This run uses the ASAP7 PDK with modified .lib files. The gates' delay, capacitance and power values were changed, so the results differ from those of the original ASAP7. The other PDK files (.lef, .gds, wire RC) are unchanged.

File: src/rtl/accelbrot_pkg.sv
// Shared definitions for the multi-ring Mandelbrot front end.
//   clog2_min1  : ring-index width helper, never returns 0
//   STS_WIDTH   : width of the wrapping status counters
//   exit_rec_t  : merged exit record for default-width builds
package accelbrot_pkg;

  localparam int STS_WIDTH  = 32;
  localparam int DEF_TWIDTH = 24;
  localparam int DEF_CWIDTH = 20;
  localparam int DEF_NLOOPS = 4;

  // A single ring still needs a 1-bit index port.
  function automatic int clog2_min1(input int n);
    return (n <= 2) ? 1 : $clog2(n);
  endfunction

  localparam int DEF_LWIDTH = clog2_min1(DEF_NLOOPS);

  typedef struct packed {
    logic [DEF_TWIDTH-1:0] tag;
    logic [DEF_CWIDTH-1:0] count;
    logic [DEF_LWIDTH-1:0] loop;
  } exit_rec_t;

endpackage

File: src/rtl/accelbrot_rr_arbiter.sv
// Round-robin arbiter for the ring exit streams.
//   req       : per-ring request
//   advance   : downstream can take a result; grant only when set
//   grant     : one-hot grant (zero when no grant)
//   grant_idx : index of the granted ring
// The priority pointer moves to grant+1 after every grant.
module accelbrot_rr_arbiter
  import accelbrot_pkg::*;
#(
  parameter  int N  = 4,
  localparam int IW = clog2_min1(N)
) (
  input  logic          clk,
  input  logic          rst,
  input  logic [N-1:0]  req,
  input  logic          advance,
  output logic [N-1:0]  grant,
  output logic [IW-1:0] grant_idx
);

  logic [IW-1:0]  ptr;
  logic [2*N-1:0] dbl;

  // Doubling the request vector lets the search start at ptr and run N
  // positions without a wrap test; walking k downward leaves the closest
  // request to ptr as the final assignment.
  always_comb begin
    dbl       = {req, req};
    grant_idx = '0;
    for (int k = N-1; k >= 0; k--) begin
      if (dbl[int'(ptr) + k]) grant_idx = IW'((int'(ptr) + k) % N);
    end
    grant = (advance && |req) ? (N'(1) << grant_idx) : '0;
  end

  always_ff @(posedge clk) begin
    if (rst) ptr <= '0;
    else if (advance && |req)
      ptr <= (int'(grant_idx) == N-1) ? '0 : grant_idx + 1'b1;
  end

endmodule

File: src/rtl/accelbrot_loop_array.sv
// Multi-ring front end: balances entering points over NLOOPS iteration
// rings (least-occupied eligible ring wins, lowest index on ties), merges
// the ring exits round-robin into one stream, and tracks occupancy.
//   clk/rst          : clock, synchronous active-high reset
//   ctl_drain        : stop accepting new points
//   sts_*            : busy flag, wrapping entered/exited/running counters,
//                      per-ring in-flight counts
//   enter_*          : point input (valid/ready)
//   loop_enter_*     : broadcast point data, one-hot valid, per-ring bp
//   loop_exit_*      : per-ring results, one-hot ready
//   exit_*           : merged result stream with source ring index
module accelbrot_loop_array
  import accelbrot_pkg::*;
#(
  parameter  int NLOOPS   = 4,
  parameter  int WWIDTH   = 34,
  parameter  int CWIDTH   = 20,
  parameter  int TWIDTH   = 24,
  parameter  int LOOP_CAP = 16,
  localparam int OWIDTH   = $clog2(LOOP_CAP+1),
  localparam int LWIDTH   = clog2_min1(NLOOPS)
) (
  input  logic                       clk,
  input  logic                       rst,
  input  logic                       ctl_drain,
  output logic                       sts_busy,
  output logic [STS_WIDTH-1:0]       sts_num_entered,
  output logic [STS_WIDTH-1:0]       sts_num_exited,
  output logic [STS_WIDTH-1:0]       sts_num_running,
  output logic [NLOOPS*OWIDTH-1:0]   sts_occupancy,
  input  logic [WWIDTH-1:0]          enter_a,
  input  logic [WWIDTH-1:0]          enter_b,
  input  logic [TWIDTH-1:0]          enter_tag,
  input  logic                       enter_valid,
  output logic                       enter_ready,
  output logic [NLOOPS*WWIDTH-1:0]   loop_enter_a,
  output logic [NLOOPS*WWIDTH-1:0]   loop_enter_b,
  output logic [NLOOPS*TWIDTH-1:0]   loop_enter_tag,
  output logic [NLOOPS-1:0]          loop_enter_valid,
  input  logic [NLOOPS-1:0]          loop_enter_bp,
  input  logic [NLOOPS*TWIDTH-1:0]   loop_exit_tag,
  input  logic [NLOOPS*CWIDTH-1:0]   loop_exit_count,
  input  logic [NLOOPS-1:0]          loop_exit_valid,
  output logic [NLOOPS-1:0]          loop_exit_ready,
  output logic [TWIDTH-1:0]          exit_tag,
  output logic [CWIDTH-1:0]          exit_count,
  output logic [LWIDTH-1:0]          exit_loop,
  output logic                       exit_valid,
  input  logic                       exit_ready
);

  // input register
  logic              in_valid;
  logic [WWIDTH-1:0] in_a, in_b;
  logic [TWIDTH-1:0] in_tag;

  logic [NLOOPS-1:0][OWIDTH-1:0] occ;
  logic [NLOOPS-1:0]             elig, inc, dec;
  logic [LWIDTH-1:0]             tgt;
  logic [OWIDTH-1:0]             best_occ;
  logic                          have_elig, dispatch_fire;
  logic                          enter_hs, exit_hs, advance;
  logic [NLOOPS-1:0]             grant;
  logic [LWIDTH-1:0]             grant_idx;

  // Least-occupancy selection; strict '<' keeps the lowest index on ties.
  always_comb begin
    elig      = '0;
    tgt       = '0;
    best_occ  = '0;
    have_elig = 1'b0;
    for (int i = 0; i < NLOOPS; i++) begin
      elig[i] = !loop_enter_bp[i] && (occ[i] < OWIDTH'(LOOP_CAP));
      if (elig[i] && (!have_elig || occ[i] < best_occ)) begin
        have_elig = 1'b1;
        best_occ  = occ[i];
        tgt       = LWIDTH'(i);
      end
    end
  end

  assign dispatch_fire    = in_valid && have_elig;
  assign loop_enter_valid = dispatch_fire ? (NLOOPS'(1) << tgt) : '0;
  assign loop_enter_a     = {NLOOPS{in_a}};
  assign loop_enter_b     = {NLOOPS{in_b}};
  assign loop_enter_tag   = {NLOOPS{in_tag}};

  // Gated by rst so every output reads 0 while reset is held.
  assign enter_ready = !rst && !ctl_drain && (!in_valid || dispatch_fire);
  assign enter_hs    = enter_valid && enter_ready;
  assign exit_hs     = exit_valid && exit_ready;
  assign advance     = !rst && (!exit_valid || exit_ready);

  assign inc = loop_enter_valid;
  assign dec = loop_exit_valid & loop_exit_ready;

  accelbrot_rr_arbiter #(.N(NLOOPS)) u_arb (
    .clk       (clk),
    .rst       (rst),
    .req       (loop_exit_valid),
    .advance   (advance),
    .grant     (grant),
    .grant_idx (grant_idx)
  );

  assign loop_exit_ready = grant;
  assign sts_occupancy   = occ;

  always_ff @(posedge clk) begin
    if (rst) begin
      in_valid        <= 1'b0;
      in_a            <= '0;
      in_b            <= '0;
      in_tag          <= '0;
      exit_valid      <= 1'b0;
      exit_tag        <= '0;
      exit_count      <= '0;
      exit_loop       <= '0;
      occ             <= '0;
      sts_num_entered <= '0;
      sts_num_exited  <= '0;
      sts_num_running <= '0;
      sts_busy        <= 1'b0;
    end else begin
      if (enter_hs) begin
        in_valid <= 1'b1;
        in_a     <= enter_a;
        in_b     <= enter_b;
        in_tag   <= enter_tag;
      end else if (dispatch_fire) begin
        in_valid <= 1'b0;
      end

      if (|grant) begin
        exit_valid <= 1'b1;
        exit_tag   <= loop_exit_tag[int'(grant_idx)*TWIDTH +: TWIDTH];
        exit_count <= loop_exit_count[int'(grant_idx)*CWIDTH +: CWIDTH];
        exit_loop  <= grant_idx;
      end else if (exit_hs) begin
        exit_valid <= 1'b0;
      end

      for (int i = 0; i < NLOOPS; i++) begin
        if (inc[i] && !dec[i])      occ[i] <= occ[i] + 1'b1;
        else if (!inc[i] && dec[i]) occ[i] <= occ[i] - 1'b1;
      end

      if (enter_hs) sts_num_entered <= sts_num_entered + 1'b1;
      if (exit_hs)  sts_num_exited  <= sts_num_exited + 1'b1;
      if (enter_hs && !exit_hs)      sts_num_running <= sts_num_running + 1'b1;
      else if (!enter_hs && exit_hs) sts_num_running <= sts_num_running - 1'b1;

      // Lags the state by one edge on purpose.
      sts_busy <= in_valid || (|occ) || exit_valid;
    end
  end

  always_ff @(posedge clk) begin
    if (!rst) begin
      for (int i = 0; i < NLOOPS; i++) begin
        assert (!(dec[i] && !inc[i] && occ[i] == '0));
        assert (!(inc[i] && !dec[i] && occ[i] == OWIDTH'(LOOP_CAP)));
      end
    end
  end

endmodule

File: config.mk
export PLATFORM = asap7
export DESIGN_NAME = accelbrot_loop_array
export DESIGN_NICKNAME = d
export VERILOG_FILES = /design/src/rtl/accelbrot_pkg.sv /design/src/rtl/accelbrot_rr_arbiter.sv /design/src/rtl/accelbrot_loop_array.sv
export SDC_FILE = /design/constraint.sdc
export NUM_CORES = 1
export LEC_CHECK = 0
export BC_NLDM_LIB_FILES = /design/modified/asap7sc7p5t_AO_RVT_FF_nldm_211120.lib /design/modified/asap7sc7p5t_INVBUF_RVT_FF_nldm_220122.lib /design/modified/asap7sc7p5t_OA_RVT_FF_nldm_211120.lib /design/modified/asap7sc7p5t_SIMPLE_RVT_FF_nldm_211120.lib /design/modified/asap7sc7p5t_SEQ_RVT_FF_nldm_220123.lib
export BUFFER_PORTS_ARGS = -buffer_cell BUFx4_ASAP7_75t_R
export CAP_MARGIN = 10
export CORE_AREA = 1 1 27.4 27.6
export CORNER = BC
export CTS_CLUSTER_DIAMETER = 30
export DETAILED_ROUTE_END_ITERATION = 8
export DIE_AREA = 0 0 28.4 28.6
export PLACE_DENSITY = 0.6
export SYNTH_ARGS = -nofsm -noshare
export SYNTH_HDL_FRONTEND = slang
export SYNTH_SLANG_ARGS = --single-unit
File: constraint.sdc
# times in ps, capacitances in fF
create_clock -name clk -period 1252 [get_ports clk]
set_input_delay 250.4 -clock clk [delete_from_list [all_inputs] [get_ports clk]]
set_output_delay 250.4 -clock clk [all_outputs]
set_load 1 [all_outputs]
File: asap7_excerpts/config.mk
# From asap7/config.mk (excerpt)
# A value set with ?= is a default, which the design's own settings replace.
export DONT_USE_CELLS          = *x1p*_ASAP7* *xp*_ASAP7*
export DONT_USE_CELLS          += SDF* ICG*
export MIN_ROUTING_LAYER       ?= M2
export MIN_CLK_ROUTING_LAYER   ?= M4
export MAX_ROUTING_LAYER       ?= M7
File: asap7_excerpts/tech.lef
# From asap7/lef/asap7_tech_1x_201209.lef (excerpt)
LAYER M1
  TYPE ROUTING ;
  DIRECTION VERTICAL ;
  PITCH 0.036 ;
  WIDTH 0.018 ;
END M1
LAYER M2
  TYPE ROUTING ;
  DIRECTION HORIZONTAL ;
  WIDTH 0.018 ;
  PITCH 0.045 0.036 ;
END M2
LAYER M3
  TYPE ROUTING ;
  DIRECTION VERTICAL ;
  PITCH 0.036 ;
  WIDTH 0.018 ;
END M3
LAYER M4
  TYPE ROUTING ;
  DIRECTION HORIZONTAL ;
  PITCH 0.048 ;
  WIDTH 0.024 ;
END M4
LAYER M5
  TYPE ROUTING ;
  DIRECTION VERTICAL ;
  PITCH 0.048 ;
  WIDTH 0.024 ;
END M5
LAYER M6
  TYPE ROUTING ;
  DIRECTION HORIZONTAL ;
  PITCH 0.064 ;
  WIDTH 0.032 ;
END M6
LAYER M7
  TYPE ROUTING ;
  DIRECTION VERTICAL ;
  PITCH 0.064 ;
  WIDTH 0.032 ;
  TYPE ROUTING ;
  DIRECTION VERTICAL ;
END M7
# From asap7/lef/asap7sc7p5t_28_R_1x_220121a.lef (excerpt)
SITE asap7sc7p5t
  CLASS CORE ;
  SIZE 0.054 BY 0.270 ;
END asap7sc7p5t
File: asap7_excerpts/setRC.tcl
# From asap7/setRC.tcl (excerpt)
# kohm/um and fF/um, for estimates until the routed wires are extracted.
set_layer_rc -layer M2 -resistance 4.62311E-02 -capacitance 1.84542E-01
set_layer_rc -layer M3 -resistance 3.63251E-02 -capacitance 1.53955E-01
set_layer_rc -layer M4 -resistance 2.03083E-02 -capacitance 1.89434E-01
set_layer_rc -layer M5 -resistance 1.93005E-02 -capacitance 1.71593E-01
set_layer_rc -layer M6 -resistance 1.18619E-02 -capacitance 1.76146E-01
set_layer_rc -layer M7 -resistance 1.25311E-02 -capacitance 1.47030E-01
set_wire_rc -signal -resistance 3.23151E-02 -capacitance 1.73323E-01
set_wire_rc -clock -resistance 5.13971E-02 -capacitance 1.44549E-01
File: asap7_excerpts/modified/cells.lib
/* Modified .lib (not the original ASAP7 values) */
/* An excerpt, not the whole library; the values are the modified ones that the flow read. It holds,
   for a selection of cell families, the type with the most total area after synthesis of the first
   run. Some cells of the worst setup path after synthesis of the first run are included. Delay
   tables are given for some arcs of that path, cut to the rows and columns near its slews and
   loads. Where several tables fit an arc's edges, the slowest sets its delay; tables that set no
   delay on this path are left out. The other tables are samples, cut to their first index points.
   All files have the units and conditions of the first. Other cells, attributes and tables are
   omitted. */
/* /design/modified/asap7sc7p5t_AO_RVT_FF_nldm_211120.lib (modified) */
library (asap7sc7p5t_AO_RVT_FF_nldm_211120) {
  delay_model : table_lookup;
  capacitive_load_unit (1,ff);
  leakage_power_unit : "1pW";
  time_unit : "1ps";
  voltage_unit : "1V";
  nom_voltage : 0.77;
  lu_table_template (delay_template_7x7_x1) {
    variable_1 : input_net_transition;
    variable_2 : total_output_net_capacitance;
  }
  cell (AO211x2_ASAP7_75t_R) {
    area : 0.23328;
    pin (Y) {
      direction : output;
      function : "(A1 * A2) + (B) + (C)";
      timing () {
        related_pin : "A1";
        timing_sense : positive_unate;
        timing_type : combinational;
        cell_fall (delay_template_7x7_x1) {
          index_1 ("10, 20");
          index_2 ("1.44, 2.88");
          values ( \
            "17.8614, 20.3371", \
            "19.4688, 21.9459" \
          );
        }
      }
    }
    pin (A1) {
      direction : input;
      capacitance : 0.859174;
    }
    pin (A2) {
      direction : input;
      capacitance : 0.814148;
    }
    pin (B) {
      direction : input;
      capacitance : 0.777254;
    }
    pin (C) {
      direction : input;
      capacitance : 0.811896;
    }
  }
  cell (AO21x1_ASAP7_75t_R) {
    area : 0.08748;
    leakage_power () {
      value : 84.4756;
    }
    pin (Y) {
      direction : output;
      function : "(A1 * A2) + (B)";
    }
    pin (A1) {
      direction : input;
      capacitance : 0.533207;
    }
    pin (A2) {
      direction : input;
      capacitance : 0.545389;
    }
    pin (B) {
      direction : input;
      capacitance : 0.545638;
    }
  }
}
/* /design/modified/asap7sc7p5t_INVBUF_RVT_FF_nldm_220122.lib (modified) */
library (asap7sc7p5t_INVBUF_RVT_FF_nldm_211120) {
  lu_table_template (delay_template_7x7_x1) {
    variable_1 : input_net_transition;
    variable_2 : total_output_net_capacitance;
  }
  power_lut_template (power_template_7x7_x1) {
    variable_1 : input_transition_time;
    variable_2 : total_output_net_capacitance;
  }
  cell (BUFx2_ASAP7_75t_R) {
    area : 0.0729;
    leakage_power () {
      value : 74.8016;
    }
    pin (Y) {
      direction : output;
      function : "A";
      timing () {
        related_pin : "A";
        timing_sense : positive_unate;
        timing_type : combinational;
        cell_fall (delay_template_7x7_x1) {
          index_1 ("5, 10, 20, 40");
          index_2 ("1.44, 2.88, 5.76, 11.52, 23.04");
          values ( \
            "16.8778, 19.6629, 24.4705, 33.2174, 50.1753", \
            "18.9416, 21.7288, 26.4994, 35.2437, 52.2204", \
            "22.8798, 25.678, 30.4521, 39.1432, 56.1106", \
            "28.8705, 31.8318, 36.7686, 45.5738, 62.5629" \
          );
        }
      }
      internal_power () {
        related_pin : "A";
        rise_power (power_template_7x7_x1) {
          index_1 ("5, 10, 20");
          index_2 ("1.44, 2.88");
          values ( \
            "0.25685, 0.268571", \
            "0.249162, 0.259368", \
            "0.242634, 0.249765" \
          );
        }
      }
    }
    pin (A) {
      direction : input;
      capacitance : 0.611665;
    }
  }
  cell (INVx1_ASAP7_75t_R) {
    area : 0.04374;
    leakage_power () {
      value : 19.2436;
    }
    pin (Y) {
      direction : output;
      function : "!A";
      timing () {
        related_pin : "A";
        timing_sense : negative_unate;
        timing_type : combinational;
        cell_rise (delay_template_7x7_x1) {
          index_1 ("5, 10, 20");
          index_2 ("0.72, 1.44, 2.88");
          values ( \
            "3.65512, 5.04493, 7.76641", \
            "4.69528, 6.22841, 8.93762", \
            "6.1673, 8.20377, 11.4128" \
          );
        }
      }
    }
    pin (A) {
      direction : input;
      capacitance : 0.615344;
    }
  }
}
/* /design/modified/asap7sc7p5t_OA_RVT_FF_nldm_211120.lib (modified) */
library (asap7sc7p5t_OA_RVT_FF_nldm_211120) {
  lu_table_template (delay_template_7x7_x1) {
    variable_1 : input_net_transition;
    variable_2 : total_output_net_capacitance;
  }
  cell (OA211x2_ASAP7_75t_R) {
    area : 0.11664;
    leakage_power () {
      value : 80.2051;
    }
    pin (Y) {
      direction : output;
      function : "(A1 * B * C) + (A2 * B * C)";
    }
    pin (A1) {
      direction : input;
      capacitance : 0.438344;
    }
    pin (A2) {
      direction : input;
      capacitance : 0.462039;
    }
    pin (B) {
      direction : input;
      capacitance : 0.353984;
    }
    pin (C) {
      direction : input;
      capacitance : 0.362281;
    }
  }
  cell (OA221x2_ASAP7_75t_R) {
    area : 0.23328;
    pin (Y) {
      direction : output;
      function : "(A1 * B1 * C) + (A1 * B2 * C) + (A2 * B1 * C) + (A2 * B2 * C)";
      timing () {
        related_pin : "A1";
        timing_sense : positive_unate;
        timing_type : combinational;
        when : "(!A2 * B1 * B2 * C)";
        cell_fall (delay_template_7x7_x1) {
          index_1 ("10, 20, 40");
          index_2 ("1.44, 2.88");
          values ( \
            "31.2814, 34.4788", \
            "33.817, 37.0207", \
            "39.1147, 42.3544" \
          );
        }
      }
    }
    pin (A1) {
      direction : input;
      capacitance : 0.779054;
    }
    pin (A2) {
      direction : input;
      capacitance : 0.830258;
    }
    pin (B1) {
      direction : input;
      capacitance : 0.763607;
    }
    pin (B2) {
      direction : input;
      capacitance : 0.817274;
    }
    pin (C) {
      direction : input;
      capacitance : 0.798335;
    }
  }
}
/* /design/modified/asap7sc7p5t_SIMPLE_RVT_FF_nldm_211120.lib (modified) */
library (asap7sc7p5t_SIMPLE_RVT_FF_nldm_250407) {
  lu_table_template (delay_template_7x7) {
    variable_1 : input_net_transition;
    variable_2 : total_output_net_capacitance;
  }
  power_lut_template (power_template_7x7) {
    variable_1 : input_transition_time;
    variable_2 : total_output_net_capacitance;
  }
  cell (AND2x2_ASAP7_75t_R) {
    area : 0.08748;
    cell_leakage_power : 90.4756;
    leakage_power () {
      value : 90.4756;
    }
    pin (Y) {
      direction : output;
      function : "(A * B)";
      internal_power () {
        related_pin : "B";
        rise_power (power_template_7x7) {
          index_1 ("5, 10");
          index_2 ("1.44, 2.88");
          values ( \
            "0.635221, 0.656434", \
            "0.625616, 0.644158" \
          );
        }
      }
    }
    pin (A) {
      direction : input;
      capacitance : 0.51463;
    }
    pin (B) {
      direction : input;
      capacitance : 0.52508;
    }
  }
  cell (AND3x1_ASAP7_75t_R) {
    area : 0.08748;
    pin (Y) {
      direction : output;
      function : "(A * B * C)";
      timing () {
        related_pin : "B";
        timing_sense : positive_unate;
        timing_type : combinational;
        cell_fall (delay_template_7x7) {
          index_1 ("10, 20, 40");
          index_2 ("0.72, 1.44, 2.88");
          values ( \
            "8.4964, 9.8073, 12.1955", \
            "10.3116, 11.6551, 14.0723", \
            "12.8012, 14.1943, 16.6461" \
          );
        }
      }
    }
    pin (A) {
      direction : input;
      capacitance : 0.594523;
    }
    pin (B) {
      direction : input;
      capacitance : 0.557327;
    }
    pin (C) {
      direction : input;
      capacitance : 0.587329;
    }
  }
  cell (FAx1_ASAP7_75t_R) {
    area : 0.20412;
    cell_leakage_power : 104.71;
    leakage_power () {
      value : 104.71;
    }
    pin (CON) {
      direction : output;
      function : "(!A * !B) + (!A * !CI) + (!B * !CI)";
      timing () {
        related_pin : "A";
        timing_sense : negative_unate;
        timing_type : combinational;
        cell_rise (delay_template_7x7) {
          index_1 ("5, 10, 20");
          index_2 ("0.72, 1.44, 2.88");
          values ( \
            "10.2537, 13.013, 18.471", \
            "11.2423, 14.0109, 19.4851", \
            "13.0508, 15.8192, 21.3072" \
          );
        }
      }
    }
    pin (SN) {
      direction : output;
      function : "(A * B * !CI) + (A * !B * CI) + (!A * B * CI) + (!A * !B * !CI)";
    }
    pin (A) {
      direction : input;
      capacitance : 2.02285;
    }
    pin (B) {
      direction : input;
      capacitance : 2.21956;
    }
    pin (CI) {
      direction : input;
      capacitance : 1.63478;
    }
  }
  cell (NAND2x1_ASAP7_75t_R) {
    area : 0.08748;
    cell_leakage_power : 55.4973;
    leakage_power () {
      value : 55.4973;
    }
    pin (Y) {
      direction : output;
      function : "(!A) + (!B)";
      timing () {
        related_pin : "A";
        timing_sense : negative_unate;
        timing_type : combinational;
        cell_rise (delay_template_7x7) {
          index_1 ("5, 10");
          index_2 ("0.72, 1.44");
          values ( \
            "7.36719, 9.26934", \
            "8.92428, 10.8378" \
          );
        }
      }
    }
    pin (A) {
      direction : input;
      capacitance : 0.798445;
    }
    pin (B) {
      direction : input;
      capacitance : 0.799607;
    }
  }
  cell (NOR2x1_ASAP7_75t_R) {
    area : 0.08748;
    cell_leakage_power : 27.9825;
    leakage_power () {
      value : 27.9825;
    }
    pin (Y) {
      direction : output;
      function : "(!A * !B)";
      timing () {
        related_pin : "A";
        timing_sense : negative_unate;
        timing_type : combinational;
        cell_rise (delay_template_7x7) {
          index_1 ("20, 40, 80");
          index_2 ("1.44, 2.88, 5.76");
          values ( \
            "12.1577, 16.3737, 23.9309", \
            "14.861, 19.9051, 28.5093", \
            "18.3561, 24.7691, 35.2433" \
          );
        }
      }
    }
    pin (A) {
      direction : input;
      capacitance : 0.806186;
    }
    pin (B) {
      direction : input;
      capacitance : 0.817101;
    }
  }
  cell (OR2x2_ASAP7_75t_R) {
    area : 0.08748;
    cell_leakage_power : 74.7593;
    leakage_power () {
      value : 74.7593;
    }
    pin (Y) {
      direction : output;
      function : "(A) + (B)";
    }
    pin (A) {
      direction : input;
      capacitance : 0.551154;
    }
    pin (B) {
      direction : input;
      capacitance : 0.54916;
    }
  }
  cell (OR5x1_ASAP7_75t_R) {
    area : 0.11664;
    pin (Y) {
      direction : output;
      function : "(A) + (B) + (C) + (D) + (E)";
      timing () {
        related_pin : "E";
        timing_sense : positive_unate;
        timing_type : combinational;
        cell_fall (delay_template_7x7) {
          index_1 ("10, 20");
          index_2 ("1.44, 2.88");
          values ( \
            "39.7724, 45.5544", \
            "41.4042, 47.1781" \
          );
        }
      }
    }
    pin (A) {
      direction : input;
      capacitance : 0.544646;
    }
    pin (B) {
      direction : input;
      capacitance : 0.501579;
    }
    pin (C) {
      direction : input;
      capacitance : 0.499655;
    }
    pin (D) {
      direction : input;
      capacitance : 0.500045;
    }
    pin (E) {
      direction : input;
      capacitance : 0.539183;
    }
  }
  cell (XNOR2x2_ASAP7_75t_R) {
    area : 0.16038;
    cell_leakage_power : 104.968;
    leakage_power () {
      value : 104.968;
    }
    pin (Y) {
      direction : output;
      function : "(A * B) + (!A * !B)";
      timing () {
        related_pin : "A";
        timing_sense : non_unate;
        timing_type : combinational;
        cell_rise (delay_template_7x7) {
          index_1 ("5, 10, 20");
          index_2 ("1.44, 2.88, 5.76");
          values ( \
            "15.5515, 17.252, 20.3051", \
            "16.418, 18.1226, 21.1727", \
            "17.9347, 19.6371, 22.695" \
          );
        }
      }
    }
    pin (A) {
      direction : input;
      capacitance : 0.779213;
    }
    pin (B) {
      direction : input;
      capacitance : 0.730325;
    }
  }
}
/* /design/modified/asap7sc7p5t_SEQ_RVT_FF_nldm_220123.lib (modified) */
library (asap7sc7p5t_SEQ_RVT_FF_nldm_220123) {
  lu_table_template (delay_template_7x7) {
    variable_1 : input_net_transition;
    variable_2 : total_output_net_capacitance;
  }
  power_lut_template (passive_power_template_7x1) {
    variable_1 : input_transition_time;
  }
  cell (DFFHQNx1_ASAP7_75t_R) {
    area : 0.2916;
    leakage_power () {
      value : 88.9118;
    }
    pin (QN) {
      direction : output;
      function : "IQN";
      timing () {
        related_pin : "CLK";
        timing_sense : non_unate;
        timing_type : rising_edge;
        cell_rise (delay_template_7x7) {
          index_1 ("5, 10");
          index_2 ("0.72, 1.44, 2.88");
          values ( \
            "37.4679, 41.1657, 47.2115", \
            "39.2139, 42.8674, 48.9201" \
          );
        }
      }
    }
    pin (CLK) {
      direction : input;
      capacitance : 0.553331;
      internal_power () {
        when : "(!D * !QN)";
        fall_power (passive_power_template_7x1) {
          index_1 ("5, 10");
          values ( \
            "1.02921, 1.0209" \
          );
        }
      }
    }
    pin (D) {
      direction : input;
      capacitance : 0.658631;
    }
    ff (IQN,IQNN) {
      clocked_on : "CLK";
      next_state : "!D";
    }
  }
}
The following results are with the modified .lib, not the original.
# After elaboration in Yosys (flattened, before gate mapping)
# Index checks and enable logic that the tools add are counted.
# totals
reg_bits	259
inputBits	281
output_inout_bits	541
word_cells	156
# op_classes
n_addsub	16
multipliers	2
order_cmp	11
n_eq_ne	1
shifts	4
mux	42
bitwise	1
n_reduce_logical	62
# op_table
cell	count
$add 32x1->32 const B	3
$shiftx 96x8->24	1
$shiftx 80x8->20	1
$lt 32x5->1 const B	2
$mux 32	2
$mux 5	11
$sub 32x1->32 const B	1
$logic_and 1x1->1	24
$logic_not 1->1	21
$add 5x1->5 const B	4
$lt 5x5->1 const B	4
$reduce_or 20->1	1
$sub 5x1->5 const B	4
$mux 1	16
$lt 5x5->1	3
$mux 2	7
$reduce_bool 2->1	7
$bmux 1 s3	3
$mux 4	2
$reduce_or 4->1	2
$shl 1x2->4 const A	2
$logic_or 1x1->1	7
$add 2x2->3 const B	2
$mul 2x3->5 const B	1
other kinds (8)	8

# Logic depth before layout (Yosys ltp)
# Gate-level depths: netlist of the first run.
# logic_depth
word_depth	23
mapped_depth	21
mapped_depth_nobuf	19

# Modules after synthesis
# Synthesis of the first run repeated with hierarchy kept, for this count alone.
# hier_totals
hier_cells	2281
hier_area_um2	246.344
# by_module_without_submodules
module	instances	cells_each	area_per_inst_um2	seq_area_each_um2
accelbrot_loop_array	1	2253	243.107	74.941
accelbrot_rr_arbiter	1	28	3.237	0.583

# Worst setup path after synthesis of the first run
# No wires, ideal clock.
# synth_timing
path_type	input port to output port
start	input port loop_enter_bp[1]
end	output port loop_enter_valid[1]
arrival_time_ps	566.6
required_ps	1001.6
slack_ps	435.0
cell_stages	12
n_path_buf	2
cell_sequence	OR4x1 -> OA31x2 -> AO21x1 -> OA211x2 -> OR5x1 -> AND3x1 -> BUFx2 -> OA221x2 -> AO221x1 -> AO211x2 -> BUFx2 -> NOR2x1
# synth_via
elab_chain_len	14
word_cells_on_any_way	22
classes_between	order compare: 2; shift: 1; mux: 9; reduce/logical: 10
# synth_rtl
item	line	source
start: declaration	accelbrot_loop_array.sv:40	input logic [NLOOPS-1:0] loop_enter_bp,
$logic_not 1->1 *	accelbrot_loop_array.sv:73	elig[i] = !loop_enter_bp[i] && (occ[i] < OWIDTH'(LOOP_CAP));
$logic_and 1x1->1 *	accelbrot_loop_array.sv:73	
$logic_and 1x1->1 *	accelbrot_loop_array.sv:74	if (elig[i] && (!have_elig || occ[i] < best_occ)) begin
$mux 5 or $mux 1 (tied branches)	accelbrot_loop_array.sv:74	
$lt 5x5->1 or $logic_not 1->1 (tied branches)	accelbrot_loop_array.sv:74	
$logic_or 1x1->1	accelbrot_loop_array.sv:74	
$logic_and 1x1->1	accelbrot_loop_array.sv:74	
$mux 5 or $mux 1 (tied branches)	accelbrot_loop_array.sv:74	
$lt 5x5->1 or $logic_not 1->1 (tied branches)	accelbrot_loop_array.sv:74	
$logic_or 1x1->1	accelbrot_loop_array.sv:74	
$logic_and 1x1->1	accelbrot_loop_array.sv:74	
$mux 2 or $mux 1 (tied branches)	accelbrot_loop_array.sv:74	
$shl 1x2->4 or $logic_and 1x1->1 (tied branches)	accelbrot_loop_array.sv:83, accelbrot_loop_array.sv:82	
$mux 4 *	accelbrot_loop_array.sv:83	assign loop_enter_valid = dispatch_fire ? (NLOOPS'(1) << tgt) : '0;
end: declaration	accelbrot_loop_array.sv:39	output logic [NLOOPS-1:0] loop_enter_valid,
# Mark *: on every way between the ends. The rest lies on a longest branch, timed or not.

# Worst setup path in the final report of the first run
# Ends and elaborated chain as after synthesis.

# The excerpt's cells in the synthesized netlist of the first run
# synth_cell_usage
cell	count	area_um2
DFFHQNx1	259	75.524
BUFx2	491	35.794
AND2x2	192	16.796
OA211x2	137	15.980
INVx1	294	12.860
AO21x1	120	10.498
OR2x2	115	10.060
XNOR2x2	54	8.661
AND3x1	76	6.648
NAND2x1	56	4.899
NOR2x1	52	4.549
OR5x1	20	2.333
FAx1	8	1.633
AO211x2	2	0.467
OA221x2	2	0.467
types not in the excerpt (24)	354	39.526
all cells	2232	246.694

# Worst setup path after synthesis of the first run, arc by arc
# No wires, ideal clock.
# synth_path_start
path_type	input port to output port
port_arrival_ps	250.4
# synth_path_arcs
cell	arc	edge_in_out	input_slew_ps	output_load_fF	arc_delay_ps
OR4x1	D -> Y	fall -> fall	0.0	1.56	31.3
OA31x2	A3 -> Y	fall -> fall	16.0	5.93	30.1
AO21x1	A2 -> Y	fall -> fall	23.4	1.47	20.4
OA211x2	B -> Y	fall -> fall	11.4	0.54	29.4
OR5x1	E -> Y	fall -> fall	10.2	2.00	42.1
AND3x1	B -> Y	fall -> fall	20.4	0.61	10.2
BUFx2	A -> Y	fall -> fall	4.0	5.74	24.0
OA221x2	A1 -> Y	fall -> fall	21.7	0.46	32.1
AO221x1	C -> Y	fall -> fall	8.7	2.71	28.1
AO211x2	A1 -> Y	fall -> fall	18.6	2.67	21.4
BUFx2	A -> Y	fall -> fall	11.3	7.44	29.6
NOR2x1	A -> Y	fall -> rise	26.9	2.90	17.6
# synth_capture
arrival_time_ps	566.6
required_ps	1001.6
slack_ps	435.0

The following results are with the modified .lib, not the original.
==> results.cfg, run 1 <==
[run_status]
status = complete, no violations

[power]
p_sw_frac = 0.271
netSwitchingPower_mw = 0.365
p_per_area_nw_per_um2 = 4350
power_frac_clock = 0.207
p_total_mw = 1.35
leakage_nw = 172
pwr-share-comb = 0.389
vdd_ir_drop_max_mv = 1.51
seqPwrFrac = 0.405
power.internal_mw = 0.983

[final_layout]
layout-drive-gt1-share = 0.554
area_growth_pct = 25.5
antenna_cells = 0
fillers = 3475
post-route-cell-area_um2 = 310
nets = 2877

[logic_synthesis]
synth_ff_type = DFFHQNx1
synth.yosys.seq_area_share = 0.306
synth_top_area_cell = DFFHQNx1
postSynth.asyncResetShare = 0
synth.most_common_cell = BUFx2
syn_area_um2 = 247
syn_area_per_cell_um2 = 0.111
synth.distinct_cells = 39
ys_ff_latch = 259
synthesis.nets = 2521
yosys-top-cells-area = DFFHQNx1 (31%), BUFx2 (15%), AND2x2 (6.8%)
yosys_warnings = 1
synth_cells = 2232
synth_commonest_cells = BUFx2 (491), INVx1 (294), DFFHQNx1 (259), AND2x2 (192), OA211x2 (137)
synth_top_area_frac = 0.306

[floorplan]
die_area_um2 = 812
start_util = 0.354
coreArea_um2 = 697
die_h_um = 28.6
fp-row-count = 98
boundaryPins = 822
die_x_um = 28.4

[run]
max_cap_violations = 0

[placement]
place.gp.congestion = 0.582
portBuffers = 821
placed_area_um2 = 303
place_ws_ps = 383
hpwlAfterDp_mm = 6.34

[clock_tree]
cts_max_path_buffers = 3
cts-resized-gates = 0
clk_pin_slew_ps = 18
postCtsSetupRepairBufs = 0
cts_sinks = 259
clk_latency_ps = 90
cts_hold_buf = 0
cts_tree = built
cts_made_buffers = 16
cts_root_buf = BUFx8
cts_max_level = 1

[sta]
setup_viol = 0
hold_viol = 0
slew_violations = 0
worstMarginPinSlew_ps = 254
finalCritPeriodShare = 0.694
setup_tns_ps = 0
worst_slack_ps = 383
min_period_ps = 869
rsz0062_at_grt = no
fin_skew_ps = 8.85
slew_headroom = 0.207
fmax_mhz = 1150

[drt]
routed_wl_mm = 7.98
drc = 0
vias = 20400
ant_nets = 0
drt_iter0_drc = 481
wire_per_inst_um = 2.81
vias_per_cell = 7.19
drtPass1Iterations = 4

[setup_path]
path_max_fanout = 13
cp_data_required_time_ps = 1002
end_kind = primary output
critical_path_class = input port to primary output
cp-start-kind = input port
cp.arrival_ps = 618

[global_route]
grt_pass1_vias = 18800
grt_pass1_wl_mm = 11.4
track_usage = 0.111
grt_max_degree = 123
grt_overflow_total = 0

[min_path]
worstHoldPathType = register to register
kinds of logic after synthesis:
family,share of synthesized area
and+or+nand+nor,0.256
buffers and inverters,0.197
adders and majority gates,0.00715
xor gates and xnor gates,0.0358
AOI/OAI and AO/OA,0.198
DFF,0.306
cells in the final DEF (no fill, tap or decap), types with 15 or more instances in the layout:
master    Yosys  layout
DFFHQNx1    259     259
AND2x2      192     192
AO221x1      21      21
INVx1       294     293
OR3x1        89      89
OR4x1        37      37
AO21x1      120     120
AOI21x1      17      17
OR2x2       115     115
OA211x2     137     137
AND3x1       76      76
AND4x1       31      31
NAND2x1      56      56
AND5x1       15      15
OA21x2       60      60
XNOR2x2      54      54
OAI21x1      35      35
BUFx4         0     821
NOR2x1       52      52
OR5x1        20      20
metal layers:
layer  wire length (µm)  vias up  GRT usage
M1                    -     7699          -
M2                 2640    10700      0.223
M3                 3790     1644      0.228
M4                 1190      438     0.0642
M5                  358        4     0.0288
M6                    1        0          0
M7                    0        -          0
power by group through the flow:
stage	sequential, mW	clock, mW	combinational [mW]
global placement	0.561	0	0.519
global route	0.547	0.291	0.543
CTS	0.545	0.281	0.523
detailed placement	0.561	0	0.522
floorplan	0.546	0	0.399
finish	0.545	0.279	0.524
per-stage QoR:
step / hold WS [ps] / cells / utilization
2_1_floorplan: 37.7 / 2232 / -
3_3_place_gp: 39.2 / 2816 / 0.434
3_5_place_dp: 39.2 / 2816 / 0.434
4_1_cts: 40.1 / 2843 / 0.444
5_1_grt: 41.6 / 2843 / 0.444
6_report: 40.0 / 2843 / 0.444
worst paths after layout:
path | slack (ps) | cells after the start | endpoint | from
worst max register to register | 607 | 17 | sts_num_running[20]$_SDFFE_PP0P_ | sts_occupancy[4]$_SDFFE_PP0P_
worst min register to register | 40 | 1 | exit_loop[0]$_SDFFE_PP0P_ | exit_loop[0]$_SDFFE_PP0P_
worst max-delay path | 383 | 13 | loop_enter_valid[1] | loop_enter_bp[1]
worst min-delay path | 40 | 1 | exit_loop[0]$_SDFFE_PP0P_ | exit_loop[0]$_SDFFE_PP0P_
layout make-up:
type                            instances  area (µm²)  area share
Inverter                              295        12.9      0.0418
Clock buffer                           19        5.53      0.0178
Sequential cell                       259        75.5       0.244
Multi-Input combinational cell       1187         122       0.395
Clock inverter                          8        1.49     0.00480
Tap cell                              246        7.17      0.0232
Timing Repair Buffer                  829        84.5       0.273
registers in the layout, indices dropped and copies added (netlist names):
signal and count:
exit_count 20, exit_loop 2, exit_tag 24, exit_valid 1, in_a 34, in_b 34, in_tag 24, in_valid 1
sts_busy 1, sts_num_entered 32, sts_num_exited 32, sts_num_running 32, sts_occupancy 20, u_arb.ptr 2
worst max-delay path: stages:
cell,delay [ps]
BUFx4,22
INVx1,10
NAND2x1,12
OR3x1,49
AO21x1,29
OA211x2,31
OR5x1,44
AND3x1,21
OA221x2,34
AO221x1,29
AO211x2,32
NOR2x1,19
BUFx4,28
No activity file was read; power rests on OpenSTA's default activity.
==> inputs of run 2 (changes only) <==
Settings changed: CORE_AREA 1 1 27.4 27.6 to 1 1 27.2 27.4, DIE_AREA 0 0 28.4 28.6 to 0 0 28.2 28.4, PLACE_DENSITY 0.6 to 0.63.
Clock period 1252 ps to 790 ps, I/O delays scaled along.
The following results are with the modified .lib, not the original.
==> run 2 against run 1 <==
Compared with the run above:
- total power is 62% higher
- non-clock buffer count up 5
- combinational power up 59%
- wire length is 1.3% higher
==> results.cfg, run 2 (synthesis gave the netlist of run 1 again) <==
[run_status]
status = complete, no violations

[clock_tree]
cts_tree = built
cts-resized-gates = 0
postCtsSetupRepairBufs = 0
cts_max_path_buffers = 3
cts_made_buffers = 16
clk_latency_ps = 88
cts_max_level = 1
cts_root_buf = BUFx8
cts_hold_buf = 0
cts_sinks = 259
clk_pin_slew_ps = 17

[global_route]
grt_max_degree = 147
grt_pass1_vias = 19000
grt_overflow_total = 0
grt_pass1_wl_mm = 11.5
track_usage = 0.115

[setup_path]
r2r-end = sts_num_entered[31]$_SDFFE_PP0P_
path_max_fanout = 13
crit_path_start = loop_enter_bp[1]
cp.arrival_ps = 529
cp-start-kind = input port
reg2reg_setup_slack_ps = 219
slowest_stage = OR3x1
cp_data_required_time_ps = 632
reg2reg_from = sts_occupancy[4]$_SDFFE_PP0P_
crit_path_max_incr_delay_ps = 50
path_cells = BUFx4 -> INVx1 -> NAND2x1 -> OR3x1 -> AO21x1 -> OA211x2 -> OR5x1 -> AND3x1 -> OA221x2 -> AO221x1 -> AO211x2 -> NOR2x1 -> BUFx4
critical_path_class = input port to primary output
worst-r2r-cell-count = 13
end_kind = primary output
timing.critical_path.to = loop_enter_valid[1]
path_common_cell = BUFx4

[sta]
min_period_ps = 687
setup_viol = 0
fmax_mhz = 1450
rsz0062_at_grt = no
fin_skew_ps = 9.11
slew_violations = 0
finalCritPeriodShare = 0.870
hold_viol = 0
setup_tns_ps = 0
slew_headroom = 0.297
worstMarginPinSlew_ps = 225

[power]
vdd_ir_drop_max_mv = 2.95
leakage_nw = 174
p_per_area_nw_per_um2 = 7020

[drt]
wire_per_inst_um = 2.84
dr_wl_m3_mm = 3.75
ant_nets = 0
drt_iter0_drc = 479
drtPass1Iterations = 5
wl_m2_mm = 2.67
drc = 0
vias_per_cell = 7.23
routed_wl_mm = 8.09
wl_m4_mm = 1.21
vias = 20600

[floorplan]
die_x_um = 28.2
fp-row-count = 97
die_h_um = 28.4
start_util = 0.360
die_area_um2 = 801
coreArea_um2 = 685
boundaryPins = 822

[placement]
place.gp.congestion = 0.626
placed_area_um2 = 303
hpwlAfterDp_mm = 6.44
portBuffers = 821

[final_layout]
nets = 2882
final_common_cell = BUFx4
antenna_cells = 0
post-route-cell-area_um2 = 311
layout-drive-gt1-share = 0.555
layout.cells.most_common_list = BUFx4 (821), INVx1 (293), DFFHQNx1 (259), AND2x2 (192), OA211x2 (137)
area_growth_pct = 26.1
reg.largest.list = in_a: 34 flops, in_b: 34 flops

[run]
max_cap_violations = 0

[min_path]
holdPathStages = 1
worstHoldPathType = register to register
[run 2: layout make-up]
class | count | area [µm²]
clock buffer | 21 | 6.44
clock inverter | 7 | 1.62
fill | 3408 | 373
inverter | 295 | 12.9
multi-input combinational | 1187 | 122
sequential | 259 | 75.5
tap | 243 | 7.09
timing repair buffer | 834 | 85.1
[run 2: worst min path at each step]
stage / end / start
floorplan: exit_loop[0]$_SDFFE_PP0P_ / exit_loop[0]$_SDFFE_PP0P_
global placement: exit_loop[0]$_SDFFE_PP0P_ / exit_loop[0]$_SDFFE_PP0P_
detailed placement: exit_loop[0]$_SDFFE_PP0P_ / exit_loop[0]$_SDFFE_PP0P_
CTS: exit_loop[0]$_SDFFE_PP0P_ / exit_loop[0]$_SDFFE_PP0P_
global route: exit_loop[0]$_SDFFE_PP0P_ / exit_loop[0]$_SDFFE_PP0P_
finish: exit_loop[0]$_SDFFE_PP0P_ / exit_loop[0]$_SDFFE_PP0P_
[run 2: per-layer routing]
layer | global-route usage | up-vias
M7 | 0 | -
M4 | 0.0676 | 445
M5 | 0.0355 | 2
M1 | - | 7710
M2 | 0.227 | 10800
M3 | 0.231 | 1647
M6 | 0 | 0
[run 2: power breakdown]
part / internal, mW / total [mW] / switching [mW]
registers: 0.804 / 0.862 / 0.0578
logic: 0.517 / 0.833 / 0.315
clock network: 0.277 / 0.489 / 0.212
total: 1.60 / 2.18 / 0.585
[run 2: worst max-delay path: cells and delay by family]
family / cells / cell delay [ps]
AO/OA/AOI/OAI: 5 / 156
AND/OR/NAND/NOR: 5 / 147
buffers and inverters: 3 / 62
[run 2: metrics by stage]
stage	instances	power (mW)	hold slack (ps)	util	setup slack (ps)
finish	2846	2.18	40.1	0.455	103
CTS	2846	2.19	40.0	0.455	109
global route	2846	2.24	41.6	0.455	89.9
floorplan	2232	1.50	37.7	-	158
detailed placement	2818	1.72	39.2	0.443	109
global placement	2817	1.71	39.2	0.443	117
==> inputs of run 3 (changes only) <==
--- a/config.mk
+++ b/config.mk
@@ -15,4 +15,5 @@
 export DIE_AREA = 0 0 28.2 28.4
 export PLACE_DENSITY = 0.63
+export RECOVER_POWER = 50
 export SYNTH_ARGS = -nofsm -noshare
 export SYNTH_HDL_FRONTEND = slang
==> constraint.sdc (replaced) <==
# times in ps, capacitances in fF
create_clock -name clk -period 790 [get_ports clk]
set_input_delay 39.5 -clock clk [delete_from_list [all_inputs] [get_ports clk]]
set_output_delay 39.5 -clock clk [all_outputs]
set_load 1 [all_outputs]
The following results are with the modified .lib, not the original.
==> run 3 against run 2 <==
Compared with the run above:
- combinational power is 2% higher
- critical path depth is 5 higher
- sequential share of layout area down 0.64 points
==> results.cfg, run 3 (synthesis gave the netlist of run 1 again) <==
[min_path]
holdPathStages = 4
worstHoldStart = loop_exit_tag[15]
worstHoldPathType = input port to register
worstHoldEndpoint = exit_tag[15]$_SDFFE_PP0P_

[final_layout]
reg.largest.list = in_a: 34 flops, in_b: 34 flops
layout-drive-gt1-share = 0.575
antenna_cells = 0
nets = 3006
area_growth_pct = 29.5
multiInputGateArea_um2 = 122
final_common_cell = BUFx4
layout.cells.most_common_list = BUFx4 (821), INVx1 (293), DFFHQNx1 (259), AND2x2 (192), OA211x2 (137)
fillers = 3444
ff_latch_area_um2 = 75.5
stdcell_count = 2970

[placement]
place.gp.congestion = 0.620
hpwlAfterDp_mm = 6.43
portBuffers = 821
post-place-cells = 2815

[sta]
rsz0062_at_grt = no
finalCritPeriodShare = 0.763
slew_violations = 0
hold_viol = 0
fmax_mhz = 1660
setup_viol = 0
setup_tns_ps = 0
worstMarginPinSlew_ps = 302
fin_skew_ps = 10.1
slew_headroom = 0.0563
min_period_ps = 602

[clock_tree]
clk_latency_ps = 88
cts_tree = built
cts_max_path_buffers = 3
cts_max_level = 1
clk_pin_slew_ps = 25
cts_sinks = 259
postCtsSetupRepairBufs = 0
cts_root_buf = BUFx8
cts_made_buffers = 16

[floorplan]
die_h_um = 28.4
fp-row-count = 97
die_x_um = 28.2
boundaryPins = 822
die_area_um2 = 801
coreArea_um2 = 685
start_util = 0.360

[power]
leakage_nw = 178
p_total_mw = 2.17
vdd_ir_drop_max_mv = 2.36
p_per_area_nw_per_um2 = 6780

[run_status]
status = complete, no violations

[setup_path]
cp.arrival_ps = 677
cp_data_required_time_ps = 865
cp-start-kind = register
reg2reg_setup_slack_ps = 188
worst-r2r-cell-count = 18
reg2reg_from = sts_occupancy[4]$_SDFFE_PP0P_
end_kind = register
r2r-end = sts_num_running[20]$_SDFFE_PP0P_
critical_path_class = register to register
path_max_fanout = 36

[drt]
vias_per_cell = 7.18
routed_wl_mm = 8.21
drc = 0
ant_nets = 0
drtPass1Iterations = 4
vias = 21300
wire_per_inst_um = 2.76
drt_iter0_drc = 375

[global_route]
grt_pass1_vias = 19700
track_usage = 0.117
grt_overflow_total = 0
grt_max_degree = 145
grt_pass1_wl_mm = 11.8

[run]
max_cap_violations = 0
run 3: worst max-delay path, cell delays in order (launching register included):
cell and delay, ps:
DFFHQNx1 71, AO222x2 48, OA31x2 37, NAND2x1 14
BUFx3 39, INVx1 65, FAx1 34, INVx1 11
OR4x1 32, AO31x2 19, AND2x2 14, OR5x1 35
AO32x1 33, OR5x1 42, AOI22x1 17, NOR2x1 11
AO21x1 18, XNOR2x2 15, AND2x2 9
run 3: worst max-delay path by stage:
stage / start / end / slack (ps)
2_1_floorplan: sts_occupancy[4]$_SDFFE_PP0P_ / sts_num_running[20]$_SDFFE_PP0P_ / 280
3_3_place_gp: loop_enter_bp[0] / sts_num_running[20]$_SDFFE_PP0P_ / 213
3_5_place_dp: loop_enter_bp[0] / sts_num_running[20]$_SDFFE_PP0P_ / 207
4_1_cts: sts_occupancy[4]$_SDFFE_PP0P_ / sts_num_running[20]$_SDFFE_PP0P_ / 202
5_1_grt: sts_occupancy[4]$_SDFFE_PP0P_ / sts_num_running[20]$_SDFFE_PP0P_ / 178
6_report: sts_occupancy[4]$_SDFFE_PP0P_ / sts_num_running[20]$_SDFFE_PP0P_ / 188
run 3: power by group:
| part | internal (mW) | switching [mW] |
|---|---|---|
| registers | 0.805 | 0.0579 |
| clock network | 0.245 | 0.206 |
| logic | 0.532 | 0.320 |
| total | 1.58 | 0.584 |
run 3: layout make-up:
cell class,instances,area share
Clock inverter,6,0.00488
Tap cell,243,0.0222
Inverter,295,0.0405
Multi-Input combinational cell,1187,0.383
Clock buffer,22,0.0184
Timing Repair Buffer,958,0.294
Sequential cell,259,0.236
run 3: stage by stage:
stage               utilization  instance area, µm²  hold WS (ps)  setup slack [ps]
floorplan                     -                 247          37.7               280
global placement          0.442                 303          39.3               213
detailed placement        0.442                 303          38.6               207
CTS                       0.467                 319         0.156               202
global route              0.467                 320         0.143               178
finish                    0.467                 320          5.48               188
run 3: metal layers:
metal  GRT usage  vias up  routed length, µm
M1             -     7957                  -
M2         0.235    11100               2720
M3         0.242     1779               3920
M4        0.0611      446               1180
M5        0.0305        2                390
M6             0        0                  0
M7             0        -                  0
run 3: what timing repair did:
item | 4_1_cts | 5_1_grt
resized for setup | 0 | 0
endpoints found under the hold margin | 110 | 1
hold buffers | 126 | 1
